**src/rtl/pes_bcd_updown_counter.sv**
```systemverilog
// N-digit packed-BCD up/down counter with validated parallel load, terminal count and wrap/load-error pulses.
// Define PES_BCDC_SAT_EN to make the counter saturate at its end values instead of wrapping.
module pes_bcd_updown_counter #(
    parameter int unsigned DIGITS = 2
) (
    input  logic                  CK,
    input  logic                  RN,
    input  logic                  EN,
    input  logic                  UP,
    input  logic                  LD,
    input  logic [4*DIGITS-1:0]   D,
    output logic [4*DIGITS-1:0]   Q,
    output logic                  TC,
    output logic                  WRAP,
    output logic                  LDERR
);

    localparam int unsigned W = 4 * DIGITS;

    logic [W-1:0] q_step;
    logic [W-1:0] q_next;
    logic [3:0]   dig;
    logic         carry_up;
    logic         carry_dn;
    logic         all9;
    logic         all0;
    logic         d_ok;
    logic         at_end;
    logic         wrap_hit;

    // Ripple the all-lower-digits-at-9 / at-0 conditions from the units digit upward.
    always_comb begin
        q_step   = Q;
        dig      = 4'd0;
        carry_up = 1'b1;
        carry_dn = 1'b1;
        d_ok     = 1'b1;
        for (int k = 0; k < int'(DIGITS); k++) begin
            dig = Q[4*k +: 4];
            if (UP) begin
                if (carry_up) q_step[4*k +: 4] = (dig == 4'd9) ? 4'd0 : dig + 4'd1;
            end else begin
                if (carry_dn) q_step[4*k +: 4] = (dig == 4'd0) ? 4'd9 : dig - 4'd1;
            end
            carry_up = carry_up & (dig == 4'd9);
            carry_dn = carry_dn & (dig == 4'd0);
            d_ok     = d_ok & (D[4*k +: 4] <= 4'd9);
        end
        all9 = carry_up;
        all0 = carry_dn;
    end

    assign at_end = UP ? all9 : all0;
    assign TC     = EN & at_end;

`ifdef PES_BCDC_SAT_EN
    assign q_next   = at_end ? Q : q_step;
    assign wrap_hit = 1'b0;
`else
    assign q_next   = q_step;
    assign wrap_hit = at_end;
`endif

    // Load beats count; pulses clear every cycle unless re-caused.
    always_ff @(posedge CK or negedge RN) begin
        if (!RN) begin
            Q     <= '0;
            WRAP  <= 1'b0;
            LDERR <= 1'b0;
        end else begin
            WRAP  <= 1'b0;
            LDERR <= 1'b0;
            if (LD) begin
                if (d_ok) Q <= D;
                else      LDERR <= 1'b1;
            end else if (EN) begin
                Q    <= q_next;
                WRAP <= wrap_hit;
            end
        end
    end

endmodule

```
**config.mk**
```make
export PLATFORM = ihp-sg13g2
export DESIGN_NAME = pes_bcd_updown_counter
export DESIGN_NICKNAME = d
export VERILOG_FILES = /design/src/rtl/pes_bcd_updown_counter.sv
export SDC_FILE = /design/constraint.sdc
export NUM_CORES = 1
export LEC_CHECK = 0
export ABC_AREA = 0
export BUFFER_PORTS_ARGS = -buffer_cell sg13g2_buf_4
export CAP_MARGIN = 20
export CORE_AREA = 18 18 81 84
export CTS_BUF_LIST = sg13g2_buf_8 sg13g2_buf_16
export DETAILED_ROUTE_END_ITERATION = 6
export DIE_AREA = 0 0 99 102
export PLACE_DENSITY = 0.7
export REMOVE_ABC_BUFFERS = 1
export SYNTH_ARGS = -nofsm -noshare
export SYNTH_HDL_FRONTEND = slang
export SYNTH_SLANG_ARGS = --single-unit
```
**constraint.sdc**
```tcl
create_clock -name CK -period 0.9 [get_ports CK]
set_input_delay 0.045 -clock CK [delete_from_list [all_inputs] [get_ports CK]]
set_output_delay 0.045 -clock CK [all_outputs]
set_load 0.01 [all_outputs]
```
==> metrics, run 1 <==
Vias=1098; crit-path max FO=3; most frequent cells in the layout=39 x buf_1, 23 x buf_4, 17 x o21ai_1, 11 x nand2_1, 8 x a21oi_1; Metal4 usage=0; Synth area leaders=dfrbpq_1 32%, o21ai_1 10%, a21oi_1 5.4%; Tmin final=977 ps; Setup crit start kind=flip-flop; H-tree levels=1; CTS tree=built; Leakage=0.124 uW; crit path launch=Q[3]; worst skew pair latency=130 ps; status=finished, violations left; critical path's slowest cell=dfrbpq_2; Syn Inst Count=118; Setup WS post-layout=-76.9 ps; RePlAce Congestion=0.468; global route overflow=0; Crit. End Element=output port; # setup viols final=7; R2R setup slack=-70 ps; failing checks=setup timing; routed wl Metal4=311 um; grt peak-use layer=Metal2; synthesis-to-finish area growth=49.4%; GRT Util Overall=0.0583; drt initial violations=115; Diodes inserted=0; critical path cell sequence=or3_1 > or3_1 > o21ai_1 > and4_1 > buf_4; Metal2 Resource Use GR=0.150; Yosys reg bits=10; Worst Tran Pin Value=171 ps; Cell Pwr Density=914 mW/mm^2; period utilisation layout=1.09; Min Hold Slack=102 ps; Sink Count=10; Initial Utilization=0.379; clk root buf=buf_8; VDD IR max=10.6 mV; routed wire length=3940 um; Distinct cells, synth=29; total CTS buffers=3; number of max-fanout violations in the final report=0; I/O pin total=24; vias in the first global route=1066; final slew viol count=0; die area=0.0101 mm^2; Inst Count DP=175; Site Rows=17; DR WL Metal3=1640 um; reg2reg start=Q[3]; Avg Vias per Cell=5.97; initial antenna violation count=0; Die H=102 um; Metal2 wire length=1990 um; slowest cell delay on critical path=180 ps; Synth top area share=0.322; deepest clock path buffer count=2; # fillers=232; # Taps=0; chip width=99 um; port bufs=23; Rel. slew slack=0.932; drt drc=0; largest net degree at the start of global routing=9; Cell Count, Final, Fillers Out=184; Yosys warning count=1; register area=499 um^2; Worst path most repeated cell=or3_1; multi-input logic area=929 um^2; worst path bufs/invs=1; Worst-path clk slew=30 ps; largest area contributor in the netlist=dfrbpq_1; share of cells above drive strength 1=0.250; cell area after synthesis=0.00152 mm^2; global-route wire length before repair=6580 um; crit path DAT=930 ps; capture point of the worst reg-to-reg path=Q[7]; DR pass1 iterations=4; wire length per cell=21.4 um; max cap viols=0; post-detail-place hpwl=3200 um; Fin Clk Skew=1.02 ps; register area share after synthesis=0.322; delay-heaviest family, CP=simple AND/OR/NAND/NOR gates; syn_area_per_cell=12.9 um^2; TNS Setup=-299 ps; commonest non-fill, non-tap cell in the layout=buf_1; final hold violations=0; ANT nets after route=0; Metal3 Resource Use GR=0.0888; Core ar.=0.00401 mm^2; worst r2r path cells=6; critical path required time=850 ps; worst setup path class=reg2out; RSZ-0062 raised after global routing=true; NumNets Final=199; hold_buf cts=0; fmax=1020 MHz; HP Class=in2async
==> worst max-delay path by stage <==
| stage | to | slack [ps] | cells after the start |
|---|---|---|---|
| floorplan | Q[7] | -110 | 5 |
| global placement | Q[3] | -40 | 6 |
| detailed placement | Q[3] | -70 | 6 |
| CTS | TC | -80 | 5 |
| global route | Q[7] | -140 | 6 |
| finish | TC | -80 | 5 |
==> Yosys cell counts, drive strengths merged <==
master,number
a21o,1
a21oi,9
a221oi,2
a22oi,5
and2,5
and3,1
and4,1
buf,9
dfrbpq,10
inv,4
mux2,1
nand2,11
nand2b,6
nand3,4
nand3b,2
nand4,1
nor2,7
nor2b,4
nor3,6
nor4,2
o21ai,17
or2,5
or3,2
or4,1
xnor2,1
xor2,1
==> worst register-to-register path, stage delays in order (launching register included) <==
cell and delay [ps]:
dfrbpq_2 180, or3_1 180, a21oi_2 90, o21ai_1 100, buf_2 110, o21ai_1 110, o21ai_1 70
==> through the flow <==
step	cell area (um^2)	util	power, uW	setup slack (ps)
5_1_grt	2270	0.567	2200	-140
2_1_floorplan	1420	-	1190	-112
3_5_place_dp	2080	0.518	1590	-66.3
4_1_cts	2150	0.537	1970	-76.5
3_3_place_gp	2080	0.518	1570	-44.2
6_report	2270	0.567	2080	-76.9
==> timing repair <==
action	CTS	global route
pin swaps	1	10
setup endpoints to repair	8	10
gates cloned	0	0
setup buffers	0	6
resized for setup	2	14
==> report_power, final <==
group	switching, uW	total, uW	internal [uW]
clock	130	376	246
sequential	92.0	843	751
combinational	395	857	463
total	617	2080	1460
==> layout make-up <==
type / count / area share
multi-input combinational: 95 / 0.409
sequential: 10 / 0.220
inverter: 4 / 0.00958
timing repair buffer: 72 / 0.331
clock buffer: 3 / 0.0312
==> metal layers <==
layer | share of wire | up-vias
Metal5 | 0 | -
Metal4 | 0.079 | 0
Metal3 | 0.42 | 61
Metal2 | 0.51 | 477
Metal1 | - | 560
==> cell families (layout without fill, tap and decap cells) <==
kind of cell / Yosys count / after routing / synth area share
DFF: 10 / 10 / 0.322
and+or+nand+nor: 58 / 58 / 0.348
xor gates and xnor gates: 2 / 2 / 0.0191
AOI/OAI and AO/OA: 34 / 34 / 0.218
muxes: 1 / 1 / 0.0119
buffers and inverters: 13 / 79 / 0.0800
==> sequential cells by signal (all words and copies together) (netlist names) <==
signal and flops:
Q 8, LDERR 1, WRAP 1
No activity file was read; power rests on OpenSTA's default activity.
==> run 2, diff against run 1 <==
CELL_PAD_IN_SITES_DETAIL_PLACEMENT = 0   (was not set)
CELL_PAD_IN_SITES_GLOBAL_PLACEMENT = 2   (was not set)
CORE_AREA = not set   (was 18 18 81 84)
CORE_UTILIZATION = 29   (was not set)
CTS_BUF_LIST = not set   (was sg13g2_buf_8 sg13g2_buf_16)
DIE_AREA = not set   (was 0 0 99 102)
PLACE_DENSITY = 0.83   (was 0.7)
REMOVE_ABC_BUFFERS = not set   (was 1)
==> run 2 against run 1 <==
The flow still finishes with violations (setup timing). Fmax decreased by 5.3%. Sequential power decreased by 2.8%. Sequential share of layout area increased by 0.62 points. Clock skew increased by 3.5 ps. Die area increased by 14%. Combinational power decreased by 2.8%. Largest cell class unchanged. Largest power group unchanged.
==> metrics, run 2 (synthesis gave the netlist of run 1 again) <==
DR WL Metal3=1640 um (about the same); I/O pin total=24 (unchanged); Cell Pwr Density=865 mW/mm^2 (was 914 mW/mm^2); # setup viols final=7 (unchanged); crit path DAT=990 ps (was 930 ps); max reg flops=8 (unchanged); Core ar.=0.00490 mm^2 (was 0.00401 mm^2); pre-CTS setup slack=-37.8 ps (was -66.3 ps); CTS tree=built (unchanged); Site Rows=18 (was 17); routed wire length=3740 um (was 3940 um); H-tree levels=1 (unchanged); Initial Utilization=0.310 (was 0.379); post-detail-place hpwl=3070 um (was 3200 um); Metal2 wire length=2030 um (was 1990 um); NumNets Final=195 (was 199); Setup WS post-layout=-132 ps (was -76.9 ps); # fillers=324 (was 232); Worst Tran Pin Value=177 ps (was 171 ps); Avg Vias per Cell=5.72 (was 5.97); Sink Count=10 (unchanged); critical path required time=850 ps (about the same); synthesis-to-finish area growth=44.3% (was 49.4%); Regs by FF count=Q x8, LDERR x1, WRAP x1 (unchanged); total CTS buffers=3 (unchanged); Die H=107 um (was 102 um); Diodes inserted=0 (unchanged); deepest clock path buffer count=2 (unchanged); share of cells above drive strength 1=0.232 (was 0.250); hold_buf cts=0 (unchanged); # Taps=0 (unchanged); DR pass1 iterations=4 (unchanged); Tmin final=1030 ps (was 977 ps); commonest non-fill, non-tap cell in the layout=buf_1 (unchanged); port bufs=23 (unchanged); Rel. slew slack=0.929 (was 0.932); ANT nets after route=0 (unchanged); routed wl Metal4=73 um (was 311 um); Setup crit start kind=flip-flop (unchanged); crit-path max FO=3 (unchanged); status=finished, violations left (unchanged); HP Class=in2async (unchanged); multi-input logic area=924 um^2 (was 929 um^2); max cap viols=0 (unchanged); most frequent cells in the layout=37 x buf_1, 28 x buf_4, 17 x o21ai_1, 11 x nand2_1 (was 39 x buf_1, 23 x buf_4, 17 x o21ai_1, 11 x nand2_1, 8 x a21oi_1); worst skew pair latency=170 ps (was 130 ps); Final Instance Area=0.00219 mm^2 (was 0.00227 mm^2); GRT Util Overall=0.0492 (was 0.0583); RSZ-0062 raised after global routing=true (unchanged); vias in the first global route=1078 (was 1066); VDD IR max=5.25 mV (was 10.6 mV); clk root buf=buf_4 (was buf_8); worst setup path class=reg2out (unchanged); largest net degree at the start of global routing=9 (unchanged); initial antenna violation count=0 (unchanged); Top reg by flops=Q (unchanged); Leakage=0.179 uW (was 0.124 uW); Crit. End Element=output port (unchanged); failing checks=setup timing (unchanged); Fin Clk Skew=4.54 ps (was 1.02 ps); period utilisation layout=1.15 (was 1.09); global route overflow=0 (unchanged); final hold violations=0 (unchanged); wire length per cell=20.7 um (was 21.4 um); number of max-fanout violations in the final report=0 (unchanged); Syn Nets=131; die area=0.0115 mm^2 (was 0.0101 mm^2); register area=495 um^2 (was 499 um^2); final slew viol count=0 (unchanged); global-route wire length before repair=6210 um (was 6580 um); drt initial violations=48 (was 115); fmax=969 MHz (was 1020 MHz); RePlAce Congestion=0.467 (was 0.468); chip width=107 um (was 99 um); drt drc=0 (unchanged); Placed Instance Area=0.00209 mm^2 (was 0.00208 mm^2); Vias=1035 (was 1098); Worst-path clk slew=50 ps (was 30 ps)
[run 2: cell type report]
cell class                      instances  share of cell area
Timing Repair Buffer                   68               0.320
Clock buffer                            4              0.0232
Sequential cell                        10               0.226
Multi-Input combinational cell         95               0.421
Inverter                                4             0.00993
[run 2: worst max-delay path, stage by stage (launching register included)]
cell,delay [ps]
dfrbpq_2,190
or3_1,160
or3_1,130
o21ai_1,50
and4_1,180
buf_4,110
[run 2: path summary, 6_finish.rpt]
path                            slack [ps]  endpoint  from  cells past startpoint
worst min register to register         390      Q[1]  Q[1]                      3
worst max register to register        -100      Q[6]  Q[0]                      7
worst max-delay path                  -130        TC  Q[0]                      5
max in group asynchronous              580      Q[1]    RN                      2
worst min-delay path                    70      Q[6]    RN                      1
min in group CK                         90      Q[0]  D[0]                      3
[run 2: what timing repair did]
item / 4_1_cts / 5_1_grt
endpoints found under the setup margin: 7 / 9
setup buffers: 4 / 0
pin swaps: 4 / 2
gates resized for setup: 3 / 5
[run 2: per-layer routing]
| layer | share of wire | vias up | GRT usage |
|---|---|---|---|
| Metal2 | 0.54 | 466 | 0.125 |
| Metal5 | 0.00027 | - | 0 |
| Metal4 | 0.019 | 2 | 0.000852 |
| Metal3 | 0.44 | 19 | 0.0766 |
| Metal1 | - | 548 | - |
[run 2: power by group]
part	switching, uW	total, uW	internal, uW
logic	387	833	446
registers	76.8	819	742
clock network	109	245	135
total	573	1900	1320
[run 2: through the flow]
step	util	TNS [ps]	total power, uW	hold slack (ps)	instances
CTS	0.444	-499	1890	67.7	181
detailed placement	0.426	-124	1620	252	173
floorplan	-	-87.7	1270	142	118
global route	0.448	-854	2030	59.2	181
global placement	0.426	-114	1620	251	173
finish	0.448	-505	1900	73.5	181
==> run 3, diff against run 2 <==
ABC_AREA = 1   (was 0)
CORE_UTILIZATION = 27   (was 29)
PLACE_DENSITY = 0.82   (was 0.83)
==> run 3 against run 2 <==
The flow still finishes with violations (setup timing). Clock-buffer cell count stayed put. Setup slack better by 7.6 ps. Design area is 2.8% lower. Area after synthesis is 5.8% lower. Highest routed layer is now Metal4. Sequential power is 1% lower.
==> metrics, run 3 <==
status=finished, violations left (unchanged); failing checks=setup timing (unchanged); Synth top area share=0.342 (was 0.322); drt drc=0 (unchanged); Setup crit start kind=flip-flop (unchanged); switch share=0.297 (was 0.302); period utilisation layout=1.14 (was 1.15); largest net degree at the start of global routing=9 (unchanged); hold_buf cts=0 (unchanged); RePlAce Congestion=0.494 (was 0.467); RSZ-0062 raised after global routing=true (unchanged); final slew viol count=0 (unchanged); area fraction in compound gates after synthesis=0.0925 (was 0.218); die area=0.0116 mm^2 (was 0.0115 mm^2); post-synthesis simple-gate area fraction=0.437 (was 0.348); Initial Utilization=0.290 (was 0.310); Tmin final=1020 ps (was 1030 ps); # fillers=331 (was 324); worst setup path class=reg2out (unchanged); largest area contributor in the netlist=dfrbpq_1 (unchanged); # Taps=0 (unchanged); R2R setup slack=-80 ps (was -100 ps); Syn Nets=135 (was 131); Internal=1240 uW (was 1320 uW); final hold violations=0 (unchanged); global route overflow=0 (unchanged); Die H=108 um (was 107 um); Clock power frac=0.133 (was 0.129); Syn Inst Count=122 (was 118); number of max-fanout violations in the final report=0 (unchanged); routed wire length=3340 um (was 3740 um); deepest clock path buffer count=2 (unchanged); capture point of the worst reg-to-reg path=WRAP (was Q[6]); logic gate share of total power=0.406 (was 0.439); global-route wire length before repair=5340 um (was 6210 um); worst skew pair latency=170 ps (about the same); Fin Clk Skew=0.794 ps (was 4.54 ps); list of most frequent post-synthesis cells=35 x nand2_1, 19 x nor2_1, 15 x inv_1, 10 x dfrbpq_1 (was 17 x o21ai_1, 11 x nand2_1, 10 x dfrbpq_1, 9 x a21oi_1, 7 x nor2_1); Core ar.=0.00493 mm^2 (was 0.00490 mm^2); drt initial violations=38 (was 48); max cap viols=0 (unchanged); Placed Instance Area=0.00189 mm^2 (was 0.00209 mm^2); wire length per cell=18.9 um (was 20.7 um); H-tree levels=1 (unchanged); Setup WS post-layout=-124 ps (was -132 ps); Yosys reg bits=10 (unchanged); Yosys warning count=1 (unchanged); total CTS buffers=3 (unchanged); cell area after synthesis=0.00143 mm^2 (was 0.00152 mm^2); Crit. End Element=output port (unchanged); reg2reg start=Q[4] (was Q[0]); register area share after synthesis=0.342 (was 0.322); count leader, synth=nand2_1 (was o21ai_1); fmax=977 MHz (was 969 MHz); commonest non-fill, non-tap cell in the layout=buf_4 (was buf_1); post-synthesis mux area share=0.0139 (was 0.0119); ANT nets after route=0 (unchanged); port bufs=23 (unchanged); crit path launch=Q[1] (was Q[0]); GRT Util Overall=0.0421 (was 0.0492); share of cells above drive strength 1=0.401 (was 0.232); Leakage=0.186 uW (was 0.179 uW); # setup viols final=6 (was 7); largest family of logic cells by synthesized area=simple AND/OR/NAND/NOR gates (unchanged); switching pwr=522 uW (was 573 uW); Vias=904 (was 1035); pre-CTS setup slack=-2.73 ps (was -37.8 ps); Regs by FF count=Q x8, LDERR x1, WRAP x1 (unchanged); Flop pwr share=0.461 (was 0.432); post-detail-place hpwl=2780 um (was 3070 um); worst r2r path cells=9 (was 7); initial antenna violation count=0 (unchanged); crit path DAT=980 ps (was 990 ps); NumNets Final=191 (was 195); DR pass1 iterations=4 (unchanged); Avg Vias per Cell=5.11 (was 5.72); VDD IR max=6.30 mV (was 5.25 mV); Final Instance Area=0.00213 mm^2 (was 0.00219 mm^2); Site Rows=18 (unchanged); synthesis-to-finish area growth=48.9% (was 44.3%); CTS tree=built (unchanged); crit-path max FO=3 (unchanged); most frequent cells in the layout=27 x buf_4, 26 x nand2_1, 20 x buf_1, 15 x nor2_1, 13 x inv_1 (was 37 x buf_1, 28 x buf_4, 17 x o21ai_1, 11 x nand2_1); Synth area leaders=dfrbpq_1 34%, nand2_1 18%, nor2_1 9.6% (was dfrbpq_1 32%, o21ai_1 10%, a21oi_1 5.4%); chip width=108 um (was 107 um); Worst-path clk slew=40 ps (was 50 ps); clk root buf=buf_4 (unchanged); I/O pin total=24 (unchanged); Cell Pwr Density=825 mW/mm^2 (was 865 mW/mm^2); max reg flops=8 (unchanged); xor/xnor share of the synthesized area=0.0203 (was 0.0191); Sink Count=10 (unchanged); Rel. slew slack=0.944 (was 0.929); Top reg by flops=Q (unchanged); critical path required time=850 ps (about the same); HP Class=in2async (unchanged); syn_area_per_cell=11.7 um^2 (was 12.9 um^2); ys flop type=dfrbpq_1 (unchanged); Diodes inserted=0 (unchanged); Distinct cells, synth=19 (was 29); Worst Tran Pin Value=140 ps (was 177 ps); vias in the first global route=937 (was 1078)
==> run 3: changes by cell type after synthesis, sizes merged, moves of 5 or more <==
cell   previous run  this run
or2               5         0
buf               9         1
nand2            11        36
o21ai            17         9
nand3             4         9
and2              5         0
nor2              7        22
inv               4        16
a22oi             5         0
==> run 3: how the worst max path moves through the flow <==
stage           end  slack, ps
2_1_floorplan  Q[6]        -20
3_3_place_gp   Q[6]         -1
3_5_place_dp   Q[3]         -3
4_1_cts          TC       -130
5_1_grt          TC       -190
6_report         TC       -120
==> run 3: cell families after synthesis <==
kind of cell	count (synthesis)
buf+inv	17
xor+xnor	2
simple gates	78
flops	10
compound gates	14
mux	1
==> run 3: power groups by stage <==
stage	combinational, uW	sequential, uW	clock (uW)
finish	713	811	234
global route	792	822	260
CTS	689	809	237
detailed placement	617	809	0
global placement	618	807	0
floorplan	294	831	0
==> run 3: per-layer routing <==
metal   vias to the layer above  wire length (um)  track usage
Metal4                        0                 7            0
Metal1                      502                 -            -
Metal3                        4              1650       0.0717
Metal2                      398              1690        0.100
Metal5                        -                 0            0
==> run 3: what timing repair did <==
| action | in CTS | in global routing |
|---|---|---|
| endpoints found under the setup margin | 6 | 9 |
| gates resized for setup | 19 | 11 |
| pin swaps | 9 | 9 |
| setup buffers | 12 | 3 |
==> run 3: through the flow <==
stage	TNS [ps]	power, uW	instances	hold slack (ps)	util
final	-393	1760	177	53.7	0.432
after global routing	-1040	1870	177	43.5	0.432
after CTS	-417	1740	175	51.2	0.419
after detailed placement	-2.73	1430	164	226	0.384
after global placement	-2.53	1420	164	224	0.384
after floorplan	-52.2	1130	122	142	-
==> run 3: final cells by class <==
type | count | area (um^2) | area share
timing repair buffer | 52 | 582 | 0.273
inverter | 16 | 107 | 0.0502
sequential | 10 | 503 | 0.236
multi-input combinational | 95 | 889 | 0.417
clock buffer | 4 | 50.8 | 0.0238
==> run 3: critical path, cell delays in order, from the launching register on <==
cell      delay (ps)
dfrbpq_2         190
buf_2             90
nor2_2            60
nand2_2           50
nor2_1           120
a21oi_2          110
nor2_2            80
buf_4            100
